This run uses the ASAP7 PDK with modified .lib files. The gates' delay, capacitance and power values were changed, so the results differ from those of the original ASAP7. The other PDK files (.lef, .gds, wire RC) are unchanged.

==> config.mk <==
export PLATFORM = asap7
export DESIGN_NAME = pixel_xform
export DESIGN_NICKNAME = d
export VERILOG_FILES = /design/src/rtl/pixel_xform.sv
export SDC_FILE = /design/constraint.sdc
export NUM_CORES = 1
export LEC_CHECK = 0
export ABC_AREA = 1
export BC_NLDM_LIB_FILES = /design/modified/asap7sc7p5t_AO_RVT_FF_nldm_211120.lib /design/modified/asap7sc7p5t_INVBUF_RVT_FF_nldm_220122.lib /design/modified/asap7sc7p5t_OA_RVT_FF_nldm_211120.lib /design/modified/asap7sc7p5t_SIMPLE_RVT_FF_nldm_211120.lib /design/modified/asap7sc7p5t_SEQ_RVT_FF_nldm_220123.lib
export BUFFER_PORTS_ARGS = -buffer_cell BUFx2_ASAP7_75t_R
export CAP_MARGIN = 0
export CORE_ASPECT_RATIO = 0.9
export CORE_MARGIN = 1
export CORE_UTILIZATION = 40
export CORNER = BC
export DETAILED_ROUTE_END_ITERATION = 8
export GPL_TIMING_DRIVEN = 0
export PLACE_DENSITY = 0.63
export SYNTH_ARGS = -nofsm -noshare
export SYNTH_HDL_FRONTEND = slang
export SYNTH_SLANG_ARGS = --single-unit
==> constraint.sdc <==
# times in ps, capacitances in fF
create_clock -name clk -period 770 [get_ports clk]
set_clock_uncertainty 20 [all_clocks]
set_input_delay 115.5 -clock clk [delete_from_list [all_inputs] [get_ports clk]]
set_output_delay 115.5 -clock clk [all_outputs]
set_load 1 [all_outputs]
==> src/rtl/pixel_xform.sv <==
// Two-stage elastic pixel point-transform: stage 1 captures beat + config,
// stage 2 holds the per-channel result that drives the output stream.
module pixel_xform #(
  parameter int NCH = 3,
  parameter int DW  = 8,
  parameter int CW  = 16
) (
  input  logic          clk,
  input  logic          rst,
  input  logic [1:0]    cfg_mode,
  input  logic [DW-1:0] cfg_k,
  input  logic          s_valid,
  output logic          s_ready,
  input  logic [DW-1:0] s_data [NCH-1:0],
  input  logic          s_last,
  output logic          m_valid,
  input  logic          m_ready,
  output logic [DW-1:0] m_data [NCH-1:0],
  output logic          m_last,
  output logic [CW-1:0] beat_count
);

  localparam logic [1:0]    MODE_PASS = 2'd0;
  localparam logic [1:0]    MODE_INV  = 2'd1;
  localparam logic [1:0]    MODE_SAT  = 2'd2;
  localparam logic [DW-1:0] MAX       = {DW{1'b1}};

  logic          v1_q, v2_q;
  logic          last1_q, last2_q;
  logic [1:0]    mode1_q;
  logic [DW-1:0] k1_q;
  logic [CW-1:0] cnt_q, cnt_d;
  logic          adv1, adv2;
  logic          load1, load2;

  // A stage may advance when empty or when the stage after it is moving.
  assign adv2    = !v2_q || m_ready;
  assign adv1    = !v1_q || adv2;
  assign s_ready = adv1;
  assign load1   = adv1 && s_valid;
  assign load2   = adv2 && v1_q;

  always_ff @(posedge clk or posedge rst) begin
    if (rst) begin
      v1_q    <= 1'b0;
      last1_q <= 1'b0;
      mode1_q <= MODE_PASS;
      k1_q    <= '0;
      v2_q    <= 1'b0;
      last2_q <= 1'b0;
    end else begin
      if (adv1) v1_q <= s_valid;
      if (load1) begin
        last1_q <= s_last;
        mode1_q <= cfg_mode;
        k1_q    <= cfg_k;
      end
      if (adv2) v2_q <= v1_q;
      if (load2) last2_q <= last1_q;
    end
  end

  genvar gi;
  generate
    for (gi = 0; gi < NCH; gi++) begin : g_ch
      logic [DW-1:0] d1_q, d2_q, res_d;
      logic [DW:0]   sum;

      // One extra bit keeps the carry so the add can clamp at MAX.
      assign sum = {1'b0, d1_q} + {1'b0, k1_q};

      always_comb begin
        res_d = d1_q;
        case (mode1_q)
          MODE_PASS: res_d = d1_q;
          MODE_INV:  res_d = MAX - d1_q;
          MODE_SAT:  res_d = sum[DW] ? MAX : sum[DW-1:0];
          default:   res_d = (d1_q >= k1_q) ? MAX : '0;
        endcase
      end

      always_ff @(posedge clk or posedge rst) begin
        if (rst) begin
          d1_q <= '0;
          d2_q <= '0;
        end else begin
          if (load1) d1_q <= s_data[gi];
          if (load2) d2_q <= res_d;
        end
      end

      assign m_data[gi] = d2_q;
    end
  endgenerate

  always_comb begin
    cnt_d = cnt_q;
    if (v2_q && m_ready) begin
      cnt_d = last2_q ? '0 : cnt_q + {{(CW-1){1'b0}}, 1'b1};
    end
  end

  always_ff @(posedge clk or posedge rst) begin
    if (rst) cnt_q <= '0;
    else     cnt_q <= cnt_d;
  end

  assign m_valid    = v2_q;
  assign m_last     = last2_q;
  assign beat_count = cnt_q;

endmodule

==> asap7_excerpts/config.mk <==
# Excerpt of asap7/config.mk
# The design's config.mk overrides what is set with ?=.
export DONT_USE_CELLS          = *x1p*_ASAP7* *xp*_ASAP7*
export DONT_USE_CELLS          += SDF* ICG*
export IO_PLACER_H             ?= M4
export IO_PLACER_V             ?= M5
export MIN_ROUTING_LAYER       ?= M2
export MIN_CLK_ROUTING_LAYER   ?= M4
export MAX_ROUTING_LAYER       ?= M7
==> asap7_excerpts/tech.lef <==
# Excerpt of asap7/lef/asap7_tech_1x_201209.lef
LAYER M2
  TYPE ROUTING ;
  DIRECTION HORIZONTAL ;
  WIDTH 0.018 ;
  PITCH 0.045 0.036 ;
END M2
LAYER M3
  TYPE ROUTING ;
  DIRECTION VERTICAL ;
  PITCH 0.036 ;
  WIDTH 0.018 ;
END M3
LAYER M4
  TYPE ROUTING ;
  DIRECTION HORIZONTAL ;
  PITCH 0.048 ;
  WIDTH 0.024 ;
END M4
LAYER M5
  TYPE ROUTING ;
  DIRECTION VERTICAL ;
  PITCH 0.048 ;
  WIDTH 0.024 ;
END M5
LAYER M6
  TYPE ROUTING ;
  DIRECTION HORIZONTAL ;
  PITCH 0.064 ;
  WIDTH 0.032 ;
END M6
LAYER M7
  TYPE ROUTING ;
  DIRECTION VERTICAL ;
  PITCH 0.064 ;
  WIDTH 0.032 ;
  TYPE ROUTING ;
  DIRECTION VERTICAL ;
END M7
# Excerpt of asap7/lef/asap7sc7p5t_28_R_1x_220121a.lef
SITE asap7sc7p5t
  CLASS CORE ;
  SIZE 0.054 BY 0.270 ;
END asap7sc7p5t
==> asap7_excerpts/setRC.tcl <==
# Excerpt of asap7/setRC.tcl
# Resistance in kohm and capacitance in fF, per um of wire. Final timing uses extracted values instead.
set_layer_rc -layer M2 -resistance 4.62311E-02 -capacitance 1.84542E-01
set_layer_rc -layer M3 -resistance 3.63251E-02 -capacitance 1.53955E-01
set_layer_rc -layer M4 -resistance 2.03083E-02 -capacitance 1.89434E-01
set_layer_rc -layer M5 -resistance 1.93005E-02 -capacitance 1.71593E-01
set_layer_rc -layer M6 -resistance 1.18619E-02 -capacitance 1.76146E-01
set_layer_rc -layer M7 -resistance 1.25311E-02 -capacitance 1.47030E-01
set_wire_rc -signal -resistance 3.23151E-02 -capacitance 1.73323E-01
set_wire_rc -clock -resistance 5.13971E-02 -capacitance 1.44549E-01
==> asap7_excerpts/modified/cells.lib <==
/* Modified .lib (not the original ASAP7 values) */
/* Excerpt of the modified library that the flow read. Cells: for some kinds of gate, the type with
   the most instances after synthesis of the first run. Some cells of the worst setup path after
   synthesis of the first run are included. Some of that path's arcs have their delay table, with
   only the index points near the path's slews and loads. Further tables are examples, with their
   first few index points only. All files have the units and conditions of the first. Other cells,
   attributes and tables are omitted. */
/* /design/modified/asap7sc7p5t_AO_RVT_FF_nldm_211120.lib (modified) */
library (asap7sc7p5t_AO_RVT_FF_nldm_211120) {
  delay_model : table_lookup;
  capacitive_load_unit (1,ff);
  leakage_power_unit : "1pW";
  time_unit : "1ps";
  voltage_unit : "1V";
  nom_voltage : 0.77;
  lu_table_template (delay_template_7x7_x1) {
    variable_1 : input_net_transition;
    variable_2 : total_output_net_capacitance;
  }
  power_lut_template (power_template_7x7_x1) {
    variable_1 : input_transition_time;
    variable_2 : total_output_net_capacitance;
  }
  cell (AO21x1_ASAP7_75t_R) {
    area : 0.08748;
    leakage_power () {
      value : 78.7345;
    }
    pin (Y) {
      direction : output;
      function : "(A1 * A2) + (B)";
      timing () {
        related_pin : "A1";
        timing_sense : positive_unate;
        timing_type : combinational;
        cell_rise (delay_template_7x7_x1) {
          index_1 ("5, 10");
          index_2 ("0.72, 1.44, 2.88");
          values ( \
            "9.59829, 11.369, 14.5405", \
            "10.2817, 12.0553, 15.2226" \
          );
        }
      }
      internal_power () {
        related_pin : "B";
        when : "(!A1 * !A2)";
        rise_power (power_template_7x7_x1) {
          index_1 ("5, 10, 20");
          index_2 ("0.72, 1.44, 2.88");
          values ( \
            "0.144493, 0.151291, 0.157186", \
            "0.137555, 0.143149, 0.14925", \
            "0.133493, 0.138563, 0.145007" \
          );
        }
      }
    }
    pin (A1) {
      direction : input;
      capacitance : 0.79361;
      rise_capacitance : 0.79361;
      fall_capacitance : 0.782844;
    }
    pin (A2) {
      direction : input;
      capacitance : 0.811741;
      rise_capacitance : 0.811741;
      fall_capacitance : 0.811521;
    }
    pin (B) {
      direction : input;
      capacitance : 0.812113;
      rise_capacitance : 0.802327;
      fall_capacitance : 0.812113;
    }
  }
}
/* /design/modified/asap7sc7p5t_INVBUF_RVT_FF_nldm_220122.lib (modified) */
library (asap7sc7p5t_INVBUF_RVT_FF_nldm_211120) {
  lu_table_template (delay_template_7x7_x1) {
    variable_1 : input_net_transition;
    variable_2 : total_output_net_capacitance;
  }
  cell (BUFx2_ASAP7_75t_R) {
    area : 0.0729;
    leakage_power () {
      value : 128.728;
    }
    pin (Y) {
      direction : output;
      function : "A";
      timing () {
        related_pin : "A";
        timing_sense : positive_unate;
        timing_type : combinational;
        cell_rise (delay_template_7x7_x1) {
          index_1 ("20, 40, 80");
          index_2 ("5.76, 11.52");
          values ( \
            "15.7406, 20.9381", \
            "18.2848, 23.5319", \
            "21.6438, 26.8521" \
          );
        }
      }
    }
    pin (A) {
      direction : input;
      capacitance : 0.836711;
      rise_capacitance : 0.836711;
      fall_capacitance : 0.836224;
    }
  }
  cell (INVx1_ASAP7_75t_R) {
    area : 0.04374;
    leakage_power () {
      value : 42.7272;
    }
    pin (Y) {
      direction : output;
      function : "!A";
      timing () {
        related_pin : "A";
        timing_sense : negative_unate;
        timing_type : combinational;
        cell_rise (delay_template_7x7_x1) {
          index_1 ("5, 10, 20");
          index_2 ("0.72, 1.44, 2.88");
          values ( \
            "5.19954, 7.1766, 11.048", \
            "6.6792, 8.86013, 12.7141", \
            "8.7732, 11.6701, 16.235" \
          );
        }
      }
    }
    pin (A) {
      direction : input;
      capacitance : 0.881994;
      rise_capacitance : 0.881945;
      fall_capacitance : 0.881994;
    }
  }
}
/* /design/modified/asap7sc7p5t_OA_RVT_FF_nldm_211120.lib (modified) */
library (asap7sc7p5t_OA_RVT_FF_nldm_211120) {
  lu_table_template (delay_template_7x7_x1) {
    variable_1 : input_net_transition;
    variable_2 : total_output_net_capacitance;
  }
  cell (OAI21x1_ASAP7_75t_R) {
    area : 0.11664;
    leakage_power () {
      value : 125.457;
    }
    pin (Y) {
      direction : output;
      function : "(!A1 * !A2) + (!B)";
      timing () {
        related_pin : "A1";
        timing_sense : negative_unate;
        timing_type : combinational;
        cell_rise (delay_template_7x7_x1) {
          index_1 ("5, 10");
          index_2 ("0.72, 1.44, 2.88");
          values ( \
            "6.78545, 8.49064, 11.7898", \
            "8.12527, 9.80371, 13.113" \
          );
        }
      }
    }
    pin (A1) {
      direction : input;
      capacitance : 1.2516;
      rise_capacitance : 1.2516;
      fall_capacitance : 1.23717;
    }
    pin (A2) {
      direction : input;
      capacitance : 1.08971;
      rise_capacitance : 1.08839;
      fall_capacitance : 1.08971;
    }
    pin (B) {
      direction : input;
      capacitance : 1.39268;
      rise_capacitance : 1.39205;
      fall_capacitance : 1.39268;
    }
  }
}
/* /design/modified/asap7sc7p5t_SIMPLE_RVT_FF_nldm_211120.lib (modified) */
library (asap7sc7p5t_SIMPLE_RVT_FF_nldm_250407) {
  lu_table_template (delay_template_7x7) {
    variable_1 : input_net_transition;
    variable_2 : total_output_net_capacitance;
  }
  power_lut_template (power_template_7x7) {
    variable_1 : input_transition_time;
    variable_2 : total_output_net_capacitance;
  }
  cell (AND3x1_ASAP7_75t_R) {
    area : 0.08748;
    cell_leakage_power : 55.4548;
    leakage_power () {
      value : 55.4548;
    }
    pin (Y) {
      direction : output;
      function : "(A * B * C)";
      timing () {
        related_pin : "A";
        timing_sense : positive_unate;
        timing_type : combinational;
        cell_rise (delay_template_7x7) {
          index_1 ("5, 10");
          index_2 ("0.72, 1.44");
          values ( \
            "12.9879, 15.0987", \
            "14.0233, 16.1224" \
          );
        }
      }
    }
    pin (A) {
      direction : input;
      capacitance : 0.646789;
      rise_capacitance : 0.645898;
      fall_capacitance : 0.646789;
    }
    pin (B) {
      direction : input;
      capacitance : 0.606323;
      rise_capacitance : 0.606323;
      fall_capacitance : 0.595263;
    }
    pin (C) {
      direction : input;
      capacitance : 0.638963;
      rise_capacitance : 0.638963;
      fall_capacitance : 0.627143;
    }
  }
  cell (MAJx2_ASAP7_75t_R) {
    area : 0.13122;
    cell_leakage_power : 165.479;
    leakage_power () {
      value : 165.479;
    }
    pin (Y) {
      direction : output;
      function : "(A * B) + (A * C) + (B * C)";
      timing () {
        related_pin : "A";
        timing_sense : positive_unate;
        timing_type : combinational;
        cell_rise (delay_template_7x7) {
          index_1 ("5, 10");
          index_2 ("1.44, 2.88, 5.76");
          values ( \
            "11.8895, 13.729, 16.8758", \
            "12.9229, 14.7595, 17.8986" \
          );
        }
      }
    }
    pin (A) {
      direction : input;
      capacitance : 0.792107;
      rise_capacitance : 0.792107;
      fall_capacitance : 0.79174;
    }
    pin (B) {
      direction : input;
      capacitance : 1.50084;
      rise_capacitance : 1.48758;
      fall_capacitance : 1.50084;
    }
    pin (C) {
      direction : input;
      capacitance : 1.29247;
      rise_capacitance : 1.28941;
      fall_capacitance : 1.29247;
    }
  }
  cell (NAND2x1_ASAP7_75t_R) {
    area : 0.08748;
    cell_leakage_power : 55.4973;
    leakage_power () {
      value : 55.4973;
    }
    pin (Y) {
      direction : output;
      function : "(!A) + (!B)";
      timing () {
        related_pin : "B";
        timing_sense : negative_unate;
        timing_type : combinational;
        cell_rise (delay_template_7x7) {
          index_1 ("10, 20");
          index_2 ("2.88, 5.76, 11.52");
          values ( \
            "12.3623, 19.2503, 32.8013", \
            "15.3657, 22.2664, 35.8666" \
          );
        }
      }
    }
    pin (A) {
      direction : input;
      capacitance : 1.3703;
      rise_capacitance : 1.3703;
      fall_capacitance : 1.32754;
    }
    pin (B) {
      direction : input;
      capacitance : 1.3723;
      rise_capacitance : 1.37025;
      fall_capacitance : 1.3723;
    }
  }
  cell (NOR2x1_ASAP7_75t_R) {
    area : 0.08748;
    cell_leakage_power : 42.2031;
    leakage_power () {
      value : 42.2031;
    }
    pin (Y) {
      direction : output;
      function : "(!A * !B)";
      timing () {
        related_pin : "B";
        timing_sense : negative_unate;
        timing_type : combinational;
        cell_fall (delay_template_7x7) {
          index_1 ("5, 10");
          index_2 ("2.88, 5.76, 11.52");
          values ( \
            "7.7427, 12.4732, 21.8307", \
            "8.80544, 13.5659, 22.9475" \
          );
        }
      }
      internal_power () {
        related_pin : "B";
        rise_power (power_template_7x7) {
          index_1 ("5, 10, 20");
          index_2 ("0.72, 1.44");
          values ( \
            "0.821716, 0.840705", \
            "0.800602, 0.816351", \
            "0.796871, 0.804862" \
          );
        }
      }
    }
    pin (A) {
      direction : input;
      capacitance : 1.19838;
      rise_capacitance : 1.15803;
      fall_capacitance : 1.19838;
    }
    pin (B) {
      direction : input;
      capacitance : 1.21461;
      rise_capacitance : 1.21461;
      fall_capacitance : 1.21245;
    }
  }
  cell (OR2x2_ASAP7_75t_R) {
    area : 0.08748;
    cell_leakage_power : 154.859;
    leakage_power () {
      value : 154.859;
    }
    pin (Y) {
      direction : output;
      function : "(A) + (B)";
      timing () {
        related_pin : "A";
        timing_sense : positive_unate;
        timing_type : combinational;
        cell_rise (delay_template_7x7) {
          index_1 ("5, 10");
          index_2 ("1.44, 2.88");
          values ( \
            "11.5698, 13.4776", \
            "12.834, 14.7368" \
          );
        }
      }
    }
    pin (A) {
      direction : input;
      capacitance : 0.67746;
      rise_capacitance : 0.662583;
      fall_capacitance : 0.67746;
    }
    pin (B) {
      direction : input;
      capacitance : 0.67501;
      rise_capacitance : 0.67501;
      fall_capacitance : 0.674336;
    }
  }
  cell (TIEHIx1_ASAP7_75t_R) {
    area : 0.04374;
    cell_leakage_power : 0.812955;
    leakage_power () {
      value : 0.812955;
    }
    pin (H) {
      direction : output;
      function : "1";
    }
  }
  cell (XOR2x2_ASAP7_75t_R) {
    area : 0.16038;
    cell_leakage_power : 231.848;
    leakage_power () {
      value : 231.848;
    }
    pin (Y) {
      direction : output;
      function : "(A * !B) + (!A * B)";
      timing () {
        related_pin : "A";
        timing_sense : non_unate;
        timing_type : combinational;
        cell_rise (delay_template_7x7) {
          index_1 ("5, 10");
          index_2 ("1.44, 2.88");
          values ( \
            "18.3073, 20.3562", \
            "19.4702, 21.5224" \
          );
        }
      }
    }
    pin (A) {
      direction : input;
      capacitance : 1.42403;
      rise_capacitance : 1.31377;
      fall_capacitance : 1.42403;
    }
    pin (B) {
      direction : input;
      capacitance : 1.54689;
      rise_capacitance : 1.54689;
      fall_capacitance : 1.53754;
    }
  }
}
/* /design/modified/asap7sc7p5t_SEQ_RVT_FF_nldm_220123.lib (modified) */
library (asap7sc7p5t_SEQ_RVT_FF_nldm_220123) {
  lu_table_template (delay_template_7x7) {
    variable_1 : input_net_transition;
    variable_2 : total_output_net_capacitance;
  }
  power_lut_template (passive_power_template_7x1) {
    variable_1 : input_transition_time;
  }
  cell (DFFASRHQNx1_ASAP7_75t_R) {
    area : 0.37908;
    leakage_power () {
      value : 154.444;
    }
    pin (QN) {
      direction : output;
      function : "IQN";
      timing () {
        related_pin : "CLK";
        timing_sense : non_unate;
        timing_type : rising_edge;
        cell_rise (delay_template_7x7) {
          index_1 ("5, 10, 20");
          index_2 ("0.72, 1.44");
          values ( \
            "22.5358, 24.6902", \
            "23.46, 25.6206", \
            "25.1117, 27.2726" \
          );
        }
      }
    }
    pin (CLK) {
      direction : input;
      capacitance : 0.689318;
      rise_capacitance : 0.689318;
      fall_capacitance : 0.689052;
      internal_power () {
        when : "(!D * !RESETN * !SETN * !QN)";
        rise_power (passive_power_template_7x1) {
          index_1 ("5, 10, 20");
          values ( \
            "0.3345, 0.32966, 0.324972" \
          );
        }
      }
    }
    pin (D) {
      direction : input;
      capacitance : 0.854098;
      rise_capacitance : 0.854098;
      fall_capacitance : 0.8501;
    }
    pin (RESETN) {
      direction : input;
      capacitance : 1.09999;
      rise_capacitance : 1.09999;
      fall_capacitance : 1.09642;
    }
    pin (SETN) {
      direction : input;
      capacitance : 1.59531;
      rise_capacitance : 1.59209;
      fall_capacitance : 1.59531;
    }
    ff (IQN,IQNN) {
      clear : "!SETN";
      clocked_on : "CLK";
      next_state : "!D";
      preset : "!RESETN";
    }
  }
}
Results with the modified .lib:
# Cells and area after synthesis of the first run, for the excerpt's cell types
# synth_cell_usage
lib_cell	count	total_area_um2
NOR2x1	97	8.486
INVx1	92	4.024
DFFASRHQNx1	78	29.568
AO21x1	60	5.249
OAI21x1	35	4.082
AND3x1	33	2.887
NAND2x1	32	2.799
XOR2x2	25	4.010
BUFx2	23	1.677
MAJx2	20	2.624
OR2x2	2	0.175
TIEHIx1	1	0.044
other types (18)	160	20.106
total	658	85.730

# Worst setup path after synthesis of the first run, arc by arc
# No wires, ideal clock.
# synth_path_start
kind	input to output
port_arrival_ps	115.5
# synth_path_arcs
lib_cell	pins	edge_in_out	input_transition_ps	load_fF	cell_delay_ps
NOR2x1	B -> Y	rise -> fall	0.0	3.37	7.5
NAND2x1	B -> Y	fall -> rise	15.7	7.72	25.6
BUFx2	A -> Y	rise -> rise	45.8	6.81	19.7
# synth_path_end
arrival_ps	168.3
t_required_ps	634.5
slack_ps	466.2

Results with the modified .lib:
==> flow_summary_export.csv, run 1 <==
group,metric,value,unit
run_status,outcome,"completed",
timing,hold_ws,6.38,ps
cts,cts_setup_buffers,0,
cts,clk_latency,36,ps
logic_synthesis,synthAdderAreaFrac,0.0425,
floorplan,die_w,17.4,um
timing,setup_viol,0,
cts,cts_htree_levels,3,
critical_path,critPathMaxFanout,10,
logic_synthesis,ys_seq_elements,78,
power,comb_power_share,0.565,
logic_synthesis,synth_area_per_cell,0.130,sq um
cts,ctsRootBufferMaster,"BUFx4",
logic_synthesis,synth-seq-area-share,0.345,
detailed_routing,avgViaCountPerCell,6.63,
floorplan,fp-row-count,51,
logic_synthesis,synth_top_cell_area_share,0.345,
cells_and_area,fin_nets,873,
logic_synthesis,ys_types,30,
detailed_routing,drc,0,
logic_synthesis,synth_compound_area_frac,0.210,
placed_design,io_buffers,81,
cells_and_area,fin_util,0.474,
detailed_routing,firstDrtPassIters,4,
critical_path,cp.arrival,204,ps
power,p_leak,58.6,nW
floorplan,start_util,0.405,
flow_run,timing.max_cap.violations,0,
critical_path,startpoint_type,"input port",
detailed_routing,drt_iter0_drc,126,
critical_path,criticalPathCategory,"in -> out",
cts,clock_sinks,78,
cells_and_area,n_antenna_cell,0,
logic_synthesis,yosysMostFrequentCell,"NOR2x1",
grt,globalRouteOverflowTotal,0,
timing,max_freq,2.95,GHz
cts,path_clk_slew,17,ps
logic_synthesis,synth_comb_area_leader,"simple AND/OR/NAND/NOR gates",
cts,postCtsResizedCells,0,
floorplan,die-area,277,sq um
floorplan,core,212,sq um
critical_path,cp-end-kind,"primary output",
detailed_routing,wl_per_cell,2.09,um
logic_synthesis,yosys-top-cells-count,"NOR2x1, INVx1, DFFASRHQNx1, AO21x1, AOI21x1",
cells_and_area,nFillCells,1228,
detailed_routing,wl_m2,800,um
power,internal-power,0.408,mW
power,seqPwrFrac,0.270,
detailed_routing,dr_wl_m4,180,um
cts,numCtsBuffers,9,
logic_synthesis,ys_async_sr_fraction,1.00,
grt,grt_max_degree,33,
placed_design,place_hpwl,1.53,mm
cts,cts_hold_buf,0,
logic_synthesis,synth_xor_area_frac,0.0692,
logic_synthesis,synthTopCellsByArea,"DFFASRHQNx1, NOR2x1, AO21x1",
timing,post-route-period-util,0.441,
cells_and_area,area_growth,17.1,%
cts,clockBufferDepth,2,
timing,max-slew-margin-rel,0.636,
cts,cts_tree,"built",
floorplan,ioPinCount,82,
logic_synthesis,synth_area,85.7,sq um
timing,timing_hold_violations_final,0,
detailed_routing,drt-total-wl,1.95,mm
cells_and_area,layout-drive-gt1-share,0.295,
power,power,0.732,mW
detailed_routing,vias,6202,
timing,rsz0062_at_grt,"no",
cells_and_area,final_cell_area,100,sq um
timing,slew_violations,0,
timing,worst_pin_slew,116,ps
logic_synthesis,ys_warn_count,1,
placed_design,gp_congestion,0.572,
min_path,min_path_type,"reg -> reg",
timing,tns,0,ps
grt,grt_usage,0.0880,
power,net-switching-power,0.324,mW
power,power_density,7290,nW/um^2
grt,grt_pass1_wl,2.97,mm
power,vdd_drop_max,1.67,mV
logic_synthesis,synth_largest_area_cell,"DFFASRHQNx1",
critical_path,crit_required,635,ps
power,power.share.clock,0.166,
grt,grt_pass1_vias,5577,
placed_design,place_area,98.8,sq um
detailed_routing,wl_m3,905,um
detailed_routing,final_antenna_net_count,0,
logic_synthesis,synth-simple-area-share,0.252,
timing,min_period,339,ps
floorplan,die_h,15.9,um
logic_synthesis,syn_inst,658,
power,switching_share,0.443,
logic_synthesis,synthFlopType,"DFFASRHQNx1",
==> worst max-delay path, stage by stage <==
cell and delay, ps:
BUFx2 9, NOR2x1 10, NAND2x1 31, BUFx2 23, BUFx2 12
==> registers in the layout, indices dropped and copies added, names as in the netlist <==
signal	count
g_ch.d2_q	24
last1_q	1
m_last	1
beat_count	16
k1_q	8
v1_q	1
mode1_q	2
g_ch.d1_q	24
m_valid	1
==> layer usage <==
metal  global-route usage  share of wire  vias up
M7                      0              0        -
M6                      0              0        0
M5                 0.0230          0.034        0
M4                 0.0257          0.092       69
M3                  0.170           0.46      340
M2                  0.212           0.41     3419
M1                      -              -     2374
==> layout make-up <==
cell class	count	area, sq um	area share
Multi-Input combinational cell	451	49.2	0.490
Sequential cell	78	29.6	0.295
Timing Repair Buffer	83	6.66	0.0664
Inverter	96	4.29	0.0427
Tie cell	78	3.41	0.0340
Tap cell	102	2.97	0.0296
Buffer	32	2.67	0.0266
Clock buffer	10	1.09	0.0109
Clock inverter	6	0.554	0.00552
==> cells by family (layout without fill, tap and decap cells) <==
group,count (synthesis),after routing
simple gates,216,216
compound gates,173,173
buf+inv,128,227
flops,78,78
xor+xnor,37,37
fa+ha+maj,25,25
other cells,1,78
==> layout by cell type, fill, tap and decap left out, drive strengths merged <==
cell type and n:
BUF 125, FA 5, TIEHI 78, AND5 1, AOI21 41, AND4 4, AO21 60, NAND2 33
DFFASRHQN 78, AND3 34, XOR2 25, AND2 11, AOI22 2, XNOR2 12, MAJ 20, INV 102
OAI21 35, NOR3 32, OR2 2, OA21 35, NOR2 99
==> power groups by stage <==
stage                     Clock [mW]  Sequential (mW)  Combinational (mW)
after floorplan                    0            0.199               0.354
after global placement             0            0.202               0.411
after detailed placement           0            0.201               0.415
after CTS                      0.122            0.198               0.415
after global routing           0.127            0.199               0.430
final                          0.121            0.197               0.413
==> stage by stage <==
step                      setup slack (ps)  instances
final                                  431        936
after global routing                   427        936
after CTS                              430        936
after detailed placement               431        920
after global placement                 360        918
after floorplan                        424        735
==> path summary, 6_finish.rpt <==
check                               start         endpoint  slack (ps)  cells past startpoint
setup / recovery                  m_ready          s_ready         431                      5
hold / removal             beat_count[12]   beat_count[12]           6                      1
setup reg to reg                  k1_q[0]  g_ch[2].d2_q[7]         542                     13
hold reg to reg            beat_count[12]   beat_count[12]           6                      1
max in group asynchronous             rst          k1_q[5]         576                      3
min in group asynchronous             rst  g_ch[0].d2_q[1]          92                      2
(Power assumes the default switching activity.)
==> run 2: changes to the inputs <==
--- a/config.mk
+++ b/config.mk
@@ -5,7 +5,7 @@
 export SDC_FILE = /design/constraint.sdc
 export NUM_CORES = 1
 export LEC_CHECK = 0
-export ABC_AREA = 1
+export ABC_AREA = 0
 export BC_NLDM_LIB_FILES = /design/modified/asap7sc7p5t_AO_RVT_FF_nldm_211120.lib /design/modified/asap7sc7p5t_INVBUF_RVT_FF_nldm_220122.lib /design/modified/asap7sc7p5t_OA_RVT_FF_nldm_211120.lib /design/modified/asap7sc7p5t_SIMPLE_RVT_FF_nldm_211120.lib /design/modified/asap7sc7p5t_SEQ_RVT_FF_nldm_220123.lib
 export BUFFER_PORTS_ARGS = -buffer_cell BUFx2_ASAP7_75t_R
 export CAP_MARGIN = 0
@@ -15,7 +15,7 @@
 export CORNER = BC
 export DETAILED_ROUTE_END_ITERATION = 8
 export GPL_TIMING_DRIVEN = 0
-export PLACE_DENSITY = 0.63
+export PLACE_DENSITY = 0.66
 export SYNTH_ARGS = -nofsm -noshare
 export SYNTH_HDL_FRONTEND = slang
 export SYNTH_SLANG_ARGS = --single-unit
==> constraint.sdc (replaced) <==
# times in ps, capacitances in fF
create_clock -name clk -period 300 [get_ports clk]
set_clock_uncertainty 20 [all_clocks]
set_input_delay 45 -clock clk [delete_from_list [all_inputs] [get_ports clk]]
set_output_delay 45 -clock clk [all_outputs]
set_load 1 [all_outputs]
Results with the modified .lib:
==> run 2 against run 1 <==
  * Sequential power rose to 2.7 times the previous value
  * Critical path type is now reg -> reg
  * Cell count down 7.5%
  * Non-clock buffer count up 1
  * Largest cell class unchanged
==> flow_summary_export.csv, run 2 <==
group,metric,value,unit
grt,grt_pass1_wl,2.85,mm
cts,cts_htree_levels,3,
logic_synthesis,syn_inst,592,
logic_synthesis,yosys-top-cells-count,"INVx1, DFFASRHQNx1, OA21x2, AO21x1, NAND2x1",
logic_synthesis,ys_types,34,
cells_and_area,fin_cells,866,
critical_path,startpoint_type,"flip-flop",
logic_synthesis,synth-seq-area-share,0.370,
power,p_leak,61.5,nW
timing,post-route-period-util,0.862,
detailed_routing,avgViaCountPerCell,6.85,
grt,grt_usage,0.0859,
placed_design,gp_congestion,0.561,
power,vdd_drop_max,4.42,mV
placed_design,io_buffers,81,
logic_synthesis,ys_async_sr_fraction,1.00,
critical_path,cp-end-kind,"flip-flop",
logic_synthesis,synth_area,79.8,sq um
cts,cts_setup_buffers,0,
detailed_routing,drt_iter0_drc,120,
cells_and_area,layout-drive-gt1-share,0.410,
floorplan,die_w,16.9,um
timing,rsz0062_at_grt,"no",
placed_design,place_inst,850,
power,power_density,18800,nW/um^2
cells_and_area,area_growth,18.3,%
critical_path,criticalPathCategory,"reg -> reg",
cts,numCtsBuffers,9,
cells_and_area,final_common_cell,"BUFx2",
logic_synthesis,synth_top_cell_area_share,0.370,
detailed_routing,wl_per_cell,2.10,um
logic_synthesis,synth_largest_area_cell,"DFFASRHQNx1",
logic_synthesis,synth_area_per_cell,0.135,sq um
timing,min_period,259,ps
cts,path_clk_slew,15,ps
timing,setup_viol,0,
floorplan,fp-row-count,49,
flow_run,timing.max_cap.violations,0,
detailed_routing,drt-total-wl,1.82,mm
logic_synthesis,yosysMostFrequentCell,"INVx1",
cts,clockBufferDepth,2,
floorplan,die_h,15.4,um
logic_synthesis,ys_seq_elements,78,
placed_design,place_ws,26.4,ps
cts,cts_hold_buf,1,
timing,setup_slack,41.4,ps
timing,worst_pin_slew,118,ps
cts,clk_latency,35,ps
detailed_routing,vias,5933,
cts,clock_sinks,78,
floorplan,ioPinCount,82,
floorplan,core,196,sq um
critical_path,cp.arrival,264,ps
timing,tns,0,ps
cells_and_area,layout_common_cells,"BUFx2, INVx1, DFFASRHQNx1, TIEHIx1, OA21x2",
logic_synthesis,ys_warn_count,1,
cells_and_area,fin_nets,808,
timing,timing_hold_violations_final,0,
floorplan,start_util,0.406,
cells_and_area,n_antenna_cell,0,
timing,slew_violations,0,
min_path,min_path_type,"in -> reg",
placed_design,place_hpwl,1.43,mm
critical_path,critPathMaxFanout,8,
detailed_routing,firstDrtPassIters,3,
logic_synthesis,synthFlopType,"DFFASRHQNx1",
critical_path,crit_required,305,ps
floorplan,die-area,260,sq um
cells_and_area,fin_util,0.481,
grt,grt_max_degree,33,
timing,max-slew-margin-rel,0.631,
grt,globalRouteOverflowTotal,0,
cts,cts_tree,"built",
detailed_routing,final_antenna_net_count,0,
cts,ctsRootBufferMaster,"BUFx4",
cts,postCtsResizedCells,0,
grt,grt_pass1_vias,5486,
detailed_routing,drc,0,
timing,hold_ws,2.99,ps
timing,max_freq,3.87,GHz
logic_synthesis,synthTopCellsByArea,"DFFASRHQNx1, OA21x2, XOR2x2",
run_status,outcome,"completed",
-- run 2: cell types whose count changed after synthesis, sizes merged, moves of 11 or more --
cell / before / now
AND3: 34 / 19
AO22: 0 / 12
AOI21: 41 / 4
NAND2: 33 / 47
NOR2: 99 / 2
NOR3: 32 / 0
OA21: 35 / 61
OAI21: 35 / 10
OR3: 0 / 18
OR4: 0 / 11
XNOR2: 12 / 28
-- run 2: worst paths after layout --
path                       slack, ps  cells after the start            start         endpoint
setup reg to reg                  41                     12          k1_q[0]  g_ch[2].d2_q[7]
hold reg to reg                    6                      1  g_ch[0].d2_q[5]  g_ch[0].d2_q[5]
max in group asynchronous        170                      4              rst  g_ch[2].d1_q[2]
setup / recovery                  41                     12          k1_q[0]  g_ch[2].d2_q[7]
min in group asynchronous         20                      2              rst  g_ch[1].d2_q[6]
hold / removal                     3                      2       s_data[21]  g_ch[2].d1_q[5]
-- run 2: through the flow --
step                      area, sq um  total power [mW]
final                            94.4              1.77
after detailed placement         92.7              1.48
after CTS                        94.4              1.78
after global placement           92.0              1.47
after floorplan                  83.2              1.33
after global routing             94.4              1.83
-- run 2: power by group --
part	internal, mW	leakage (nW)	switching, mW	total, mW
combinational	0.528	52.2	0.406	0.934
sequential	0.434	7.43	0.107	0.541
clock	0.123	1.83	0.173	0.296
total	1.09	61.5	0.686	1.77
-- run 2: worst max-delay path: stages, from the launching register on --
cell and delay (ps):
DFFASRHQNx1 42, OR2x2 20, FAx1 11, INVx1 17
FAx1 21, INVx1 12, MAJx2 16, MAJx2 16
MAJx2 15, MAJx2 14, XOR2x2 18, OR4x1 9
AND3x1 14
-- run 2: layout make-up --
cell class / instances / area [sq um]
Clock inverter: 3 / 0.219
Tap cell: 98 / 2.86
Fill cell: 1076 / 102
Buffer: 32 / 2.33
Clock buffer: 12 / 1.40
Multi-Input combinational cell: 391 / 43.9
Sequential cell: 78 / 29.6
Timing Repair Buffer: 84 / 6.74
Tie cell: 78 / 3.41
Inverter: 90 / 3.97
-- run 2: metal layers --
metal / vias to the layer above / global-route usage / wire [um]
M3: 339 / 0.156 / 838
M2: 3290 / 0.210 / 730
M4: 66 / 0.0251 / 168
M7: - / 0 / 0
M5: 0 / 0.0325 / 83
M6: 0 / 0 / 0
M1: 2238 / - / -
-- run 2: kinds of logic (layout without fill, tap and decap cells) --
group,after synthesis,count (layout),synth area share
adders and majority gates,27,27,0.0489
AOI/OAI and AO/OA,174,174,0.237
other,1,78,0.000548
buffers and inverters,122,221,0.0787
xor gates and xnor gates,57,57,0.115
and+or+nand+nor,133,133,0.150
DFF,78,78,0.370
